<file path="src/rtl/demux_4_1_2_reg.sv">
// Registered 1-to-2 demultiplexer: one valid/ready input steered to two holding slots (A, B).
// Optional per-output delivery counters are enabled by defining DEMUX_CNT_EN.
module demux_4_1_2_reg #(
  parameter int WIDTH = 4
`ifdef DEMUX_CNT_EN
  ,
  parameter int CNT_W = 8
`endif
) (
  input  logic             clk,
  input  logic             rst_n,
  input  logic             flush,
  input  logic [WIDTH-1:0] in_data,
  input  logic             in_sel,
  input  logic             in_valid,
  output logic             in_ready,
  output logic [WIDTH-1:0] a_data,
  output logic             a_valid,
  input  logic             a_ready,
  output logic [WIDTH-1:0] b_data,
  output logic             b_valid,
  input  logic             b_ready
`ifdef DEMUX_CNT_EN
  ,
  output logic [CNT_W-1:0] cnt_a,
  output logic [CNT_W-1:0] cnt_b
`endif
);

  // Slot 0 is output A, slot 1 is output B.
  logic [1:0]       slot_ready;
  logic [1:0]       slot_open;
  logic [1:0]       slot_fire;
  logic [1:0]       slot_valid_q;
  logic [WIDTH-1:0] slot_data_q [2];
  logic             in_fire;

  assign slot_ready = {b_ready, a_ready};
  assign slot_open  = ~slot_valid_q | slot_ready;
  assign slot_fire  = slot_valid_q & slot_ready;

  // Only the selected slot gates acceptance, so a stalled word blocks the other output too.
  assign in_ready = slot_open[in_sel];
  assign in_fire  = in_valid & in_ready;

  genvar gi;
  generate
    for (gi = 0; gi < 2; gi++) begin : g_slot
      logic             load;
      logic             valid_d;
      logic [WIDTH-1:0] data_d;

      assign load = in_fire & (in_sel == 1'(gi)) & ~flush;

      always_comb begin
        valid_d = slot_valid_q[gi];
        data_d  = slot_data_q[gi];
        if (flush) begin
          valid_d = 1'b0;
        end else if (load) begin
          valid_d = 1'b1;
          data_d  = in_data;
        end else if (slot_fire[gi]) begin
          valid_d = 1'b0;
        end
      end

      always_ff @(posedge clk or negedge rst_n) begin
        if (!rst_n) begin
          slot_valid_q[gi] <= 1'b0;
          slot_data_q[gi]  <= '0;
        end else begin
          slot_valid_q[gi] <= valid_d;
          slot_data_q[gi]  <= data_d;
        end
      end
    end
  endgenerate

  assign a_valid = slot_valid_q[0];
  assign a_data  = slot_data_q[0];
  assign b_valid = slot_valid_q[1];
  assign b_data  = slot_data_q[1];

`ifdef DEMUX_CNT_EN
  logic [CNT_W-1:0] cnt_q [2];

  generate
    for (gi = 0; gi < 2; gi++) begin : g_cnt
      logic [CNT_W-1:0] cnt_d;

      // Counts deliveries, so flush leaves it alone; wraps naturally at all-ones.
      assign cnt_d = slot_fire[gi] ? cnt_q[gi] + 1'b1 : cnt_q[gi];

      always_ff @(posedge clk or negedge rst_n) begin
        if (!rst_n) begin
          cnt_q[gi] <= '0;
        end else begin
          cnt_q[gi] <= cnt_d;
        end
      end
    end
  endgenerate

  assign cnt_a = cnt_q[0];
  assign cnt_b = cnt_q[1];
`endif

endmodule

</file>
<file path="config.mk">
export PLATFORM = ihp-sg13g2
export DESIGN_NAME = demux_4_1_2_reg
export DESIGN_NICKNAME = d
export VERILOG_FILES = /design/src/rtl/demux_4_1_2_reg.sv
export SDC_FILE = /design/constraint.sdc
export NUM_CORES = 1
export LEC_CHECK = 0
export BUFFER_PORTS_ARGS = -buffer_cell sg13g2_buf_2
export CAP_MARGIN = 40
export CORE_AREA = 18 18 81 84
export CTS_BUF_LIST = sg13g2_buf_4
export DETAILED_ROUTE_END_ITERATION = 12
export DIE_AREA = 0 0 99 102
export GPL_ROUTABILITY_DRIVEN = 0
export PLACE_DENSITY = 0.41
export SLEW_MARGIN = 20
export SYNTH_ARGS = -nofsm -noshare
export SYNTH_HDL_FRONTEND = slang
export SYNTH_SLANG_ARGS = --single-unit
</file>
<file path="constraint.sdc">
create_clock -name clk -period 1.1 [get_ports clk]
set_clock_uncertainty 0.15 [all_clocks]
set_input_delay 0.11 -clock clk [delete_from_list [all_inputs] [get_ports clk]]
set_output_delay 0.11 -clock clk [all_outputs]
set_load 0.02 [all_outputs]
</file>
After elaboration in Yosys (flattened, before gate mapping)
Index checks and enable logic that the tools add are counted.

word-level totals
  RAM bits = 0
  register bits = 10
  latch bits = 0
  output and inout bits = 11
  memory bits (read-only) = 0
  memories kept = 0
  word-level logic and storage cells = 27
  bits of input ports = 11

operators by class
  $lt $le $gt $ge = 1
  eq/ne operators = 0
  bitwise operators = 10
  divide/modulo/power cells = 0
  reduce and logical (&&, ||, !) cells = 4
  $add $sub $neg = 0
  muxes and demuxes = 8
  shift operators = 0
  $mul = 0

operators by type and width
  kind                                                number
  two-way mux 1 bit                                   8
  nonzero test 3 bit                                  2
  AND 1 bit                                           5
  AND reduction 2 bit                                 2
  AND 2 bit                                           1
  < comparator 1 x 2 -> 1 bit, second input constant  1
  NOT 1 bit                                           2
  NOT 2 bit                                           1
  bitwise OR 2 bit                                    1

Logic depth before layout (Yosys ltp)
  depth in word-level cells = 9
  depth in mapped cells = 3
  mapped depth without buffers = 3

Worst setup path after synthesis
OpenSTA, ideal clock, no wires.

  path type = register to register
  start point = reg slot_valid_q[1] (netlist: b_valid)
  end point = reg slot_data_q, in the netlist b_data[0]
  path buffers = 0
  data arrival time = 0.659 ns
  data required time = 0.828 ns
  stages on the path, launching flop included = 4
  library setup time = 0.122 ns
  path slack = 0.169 ns
  period minus slack after synthesis = 0.931 ns
  path through = dfrbpq_1 nor2b_2 nor3_2 mux2_1

on the way
  longest elaborated chain between the ends = 8

RTL lines
  what                                                  RTL line  RTL
  from (decl)                                           34        logic [1:0] slot_valid_q;
  from (signal, indexed assignment)                     73        slot_valid_q[gi] <= valid_d;
  NOT 2 bit                                             39        assign slot_open = ~slot_valid_q | slot_ready;
  bitwise OR 2 bit                                      39
  two-way mux 1 bit (implied by the code) (2 in a row)  43        assign in_ready = slot_open[in_sel];
  AND 1 bit                                             44        assign in_fire = in_valid & in_ready;
  AND 1 bit (2 in a row)                                53        assign load = in_fire & (in_sel == 1'(gi)) & ~flush;
  AND reduction 2 bit (no line)                         n/a
  to (signal, indexed assignment)                       74        slot_data_q[gi] <= data_d;
  to (decl)                                             35        logic [WIDTH-1:0] slot_data_q [2];

No other way between the ends. The select of a mux whose other input is x is not followed.
A chain may end at the register's enable or synchronous reset.

Final worst setup path
  start point = reg slot_valid_q[0] (netlist: a_valid)
  end point = reg slot_data_q, in the netlist a_data[3]

The elaborated chain is that of the path after synthesis.

==> metrics.cfg <==
[setup_path]
endpoint_kind = register
r2r_slack_ns = 0.15
crit_slowest_cell = mux2_1
critical-path-max-stage-delay_ns = 0.21
start_kind = register
worstPathCellList = nor2b_1 > nor3_2 > mux2_1
cp_max_fo = 4
crit_type = register to register
cp.arrival_ns = 0.86
cp.required_ns = 1.00

[power_and_ir_drop]
ir_drop_mv = 1.90
power_mw = 0.933
p_per_area_nw_per_um2 = 833
leakage_nw = 186

[synthesis]
synth.distinct_cells = 10
yosysSeqAreaShare_pct = 64.3
synth_area_leaders = dfrbpq_1 64%, mux2_1 19%, nor3_2 4.3%
yosysWarnings = 1
synthCells = 30
avgSynthCellArea_sq_um = 25.4
syn_nets = 41
netlist_area_sq_um = 762
yosys_most_used_dff = dfrbpq_1
synth.most_common_cell = dfrbpq_1
yosysTopAreaCellShare_pct = 64.3
synth_common_cells = 10 x dfrbpq_1, 8 x mux2_1
yosys_register_bits = 10
synth_area_leader_cell = dfrbpq_1

[timing]
final.setup.tns_ns = 0
drv_slew = 0
worst_slew_pin_slew_ns = 0.213
rsz0062_at_grt = no
max_freq_ghz = 1.05
setup_viol = 0
hold_slack_ns = 0.00680
hold_violations = 0
layout_setup_ws_ns = 0.145
fin_crit_ns = 0.955
fanout_violations = 0
slew_headroom_pct = 91.5
fin_crit_sh_pct = 86.8

[detailed_routing]
drcViolationCount = 0
viasPerCell = 5.08
drtAntennaViolNets = 0
drtIter0Drc = 12
wl_um = 1670
dr_total_vias = 315
wl_per_cell_um = 27.0
dr.pass1.iters = 4

[die]
die_h_um = 102
dieWidth_um = 99
die_area_sq_um = 10100
start_util_pct = 19.0
core_region_area_sq_um = 4010
io_pins = 22
taps = 0
num_rows = 17

[clocking]
clock_latency_ns = 0.17
clk_pin_slew_ns = 0.04
root_buffer = buf_4
tritoncts = done
clockBufferDepth = 2
htreeDepth = 1
holdBufCountCts = 7
cts.repair.resized = 0
post-cts-setup-buffer-count = 0
clock_sinks = 10
cts-buffers-inserted = 3

[grt]
grt_first_pass_wirelength_um = 2570
grt.overflow.total = 0
grt_antenna_before_repair = 0
grt_use_total_pct = 2.57
grt_start_max_net_pins = 9
grt_pass1_vias = 384

[layout]
drive_above_1_share_pct = 46.8
fin_util_pct = 27.9
final_cells = 62
area_delta_synth_final_pct = 46.9
fin_area_sq_um = 1120
nets = 75
antenna_cells = 0

[placement]
hpwlAfterDp_um = 1330
dp_cells = 52
io_buffers = 21
post-place-ws_ns = 0.126
dpl_cell_area_sq_um = 962

[run_status]
status = completed

[min_path]
hold_path_class = input port to register

[run]
maxCapViolations = 0

==> where the power goes <==
group	internal, mW	switching [mW]
registers	0.565	0.0196
logic	0.0906	0.0791
clock network	0.100	0.0779
==> worst max-delay path, delay by kind of cell, from the launching register on <==
family        cells  cell delay, ns
flops             1            0.19
simple gates      2            0.28
mux               1            0.21
==> layout make-up <==
| cell class | count | area (sq um) |
|---|---|---|
| Sequential cell | 10 | 490 |
| Clock buffer | 3 | 43.5 |
| Multi-Input combinational cell | 20 | 272 |
| Timing Repair Buffer | 29 | 314 |
| Fill cell | 279 | 2890 |
==> sequential cells by signal, summed over array words and instances, names as in the netlist <==
name and count:
a_data 4, b_data 4, a_valid 1, b_valid 1
==> logic make-up after synthesis <==
logic type	after synthesis	synth area share (%)
flops	10	64.3
mux	8	19.0
simple gates	10	14.3
compound gates	2	2.38
==> placed cells by master, fill, tap and decap left out <==
cell type,instances
nor2b_1,2
dlygate4sd3_1,7
nor3_2,2
nand2_1,1
nor2b_2,1
mux2_1,8
buf_4,3
dfrbpq_1,10
buf_2,22
nand2b_1,1
nor2_1,2
a21oi_1,2
nand2b_2,1
==> metal layers <==
| layer | wire length [um] | up-vias | share of wire [%] | track usage (%) |
|---|---|---|---|---|
| Metal1 | - | 178 | - | - |
| Metal2 | 956 | 135 | 57 | 6.72 |
| Metal3 | 706 | 2 | 42 | 3.83 |
| Metal4 | 9 | 0 | 0.54 | 0 |
| Metal5 | 0 | - | 0 | 0 |
==> final timing paths <==
check                                      startpoint                     to  cells past startpoint
worst min-delay path                          b_ready    b_valid$_DFFE_PN0P_                      4
worst min register to register  a_data[2]$_DFFE_PN0P_  a_data[2]$_DFFE_PN0P_                      1
min in group asynchronous                       rst_n  b_data[2]$_DFFE_PN0P_                      2
max in group asynchronous                       rst_n  a_data[2]$_DFFE_PN0P_                      3
worst max-delay path              a_valid$_DFFE_PN0P_  a_data[3]$_DFFE_PN0P_                      3
worst max register to register    a_valid$_DFFE_PN0P_  a_data[3]$_DFFE_PN0P_                      3
Power figures use the tool's default switching activity.
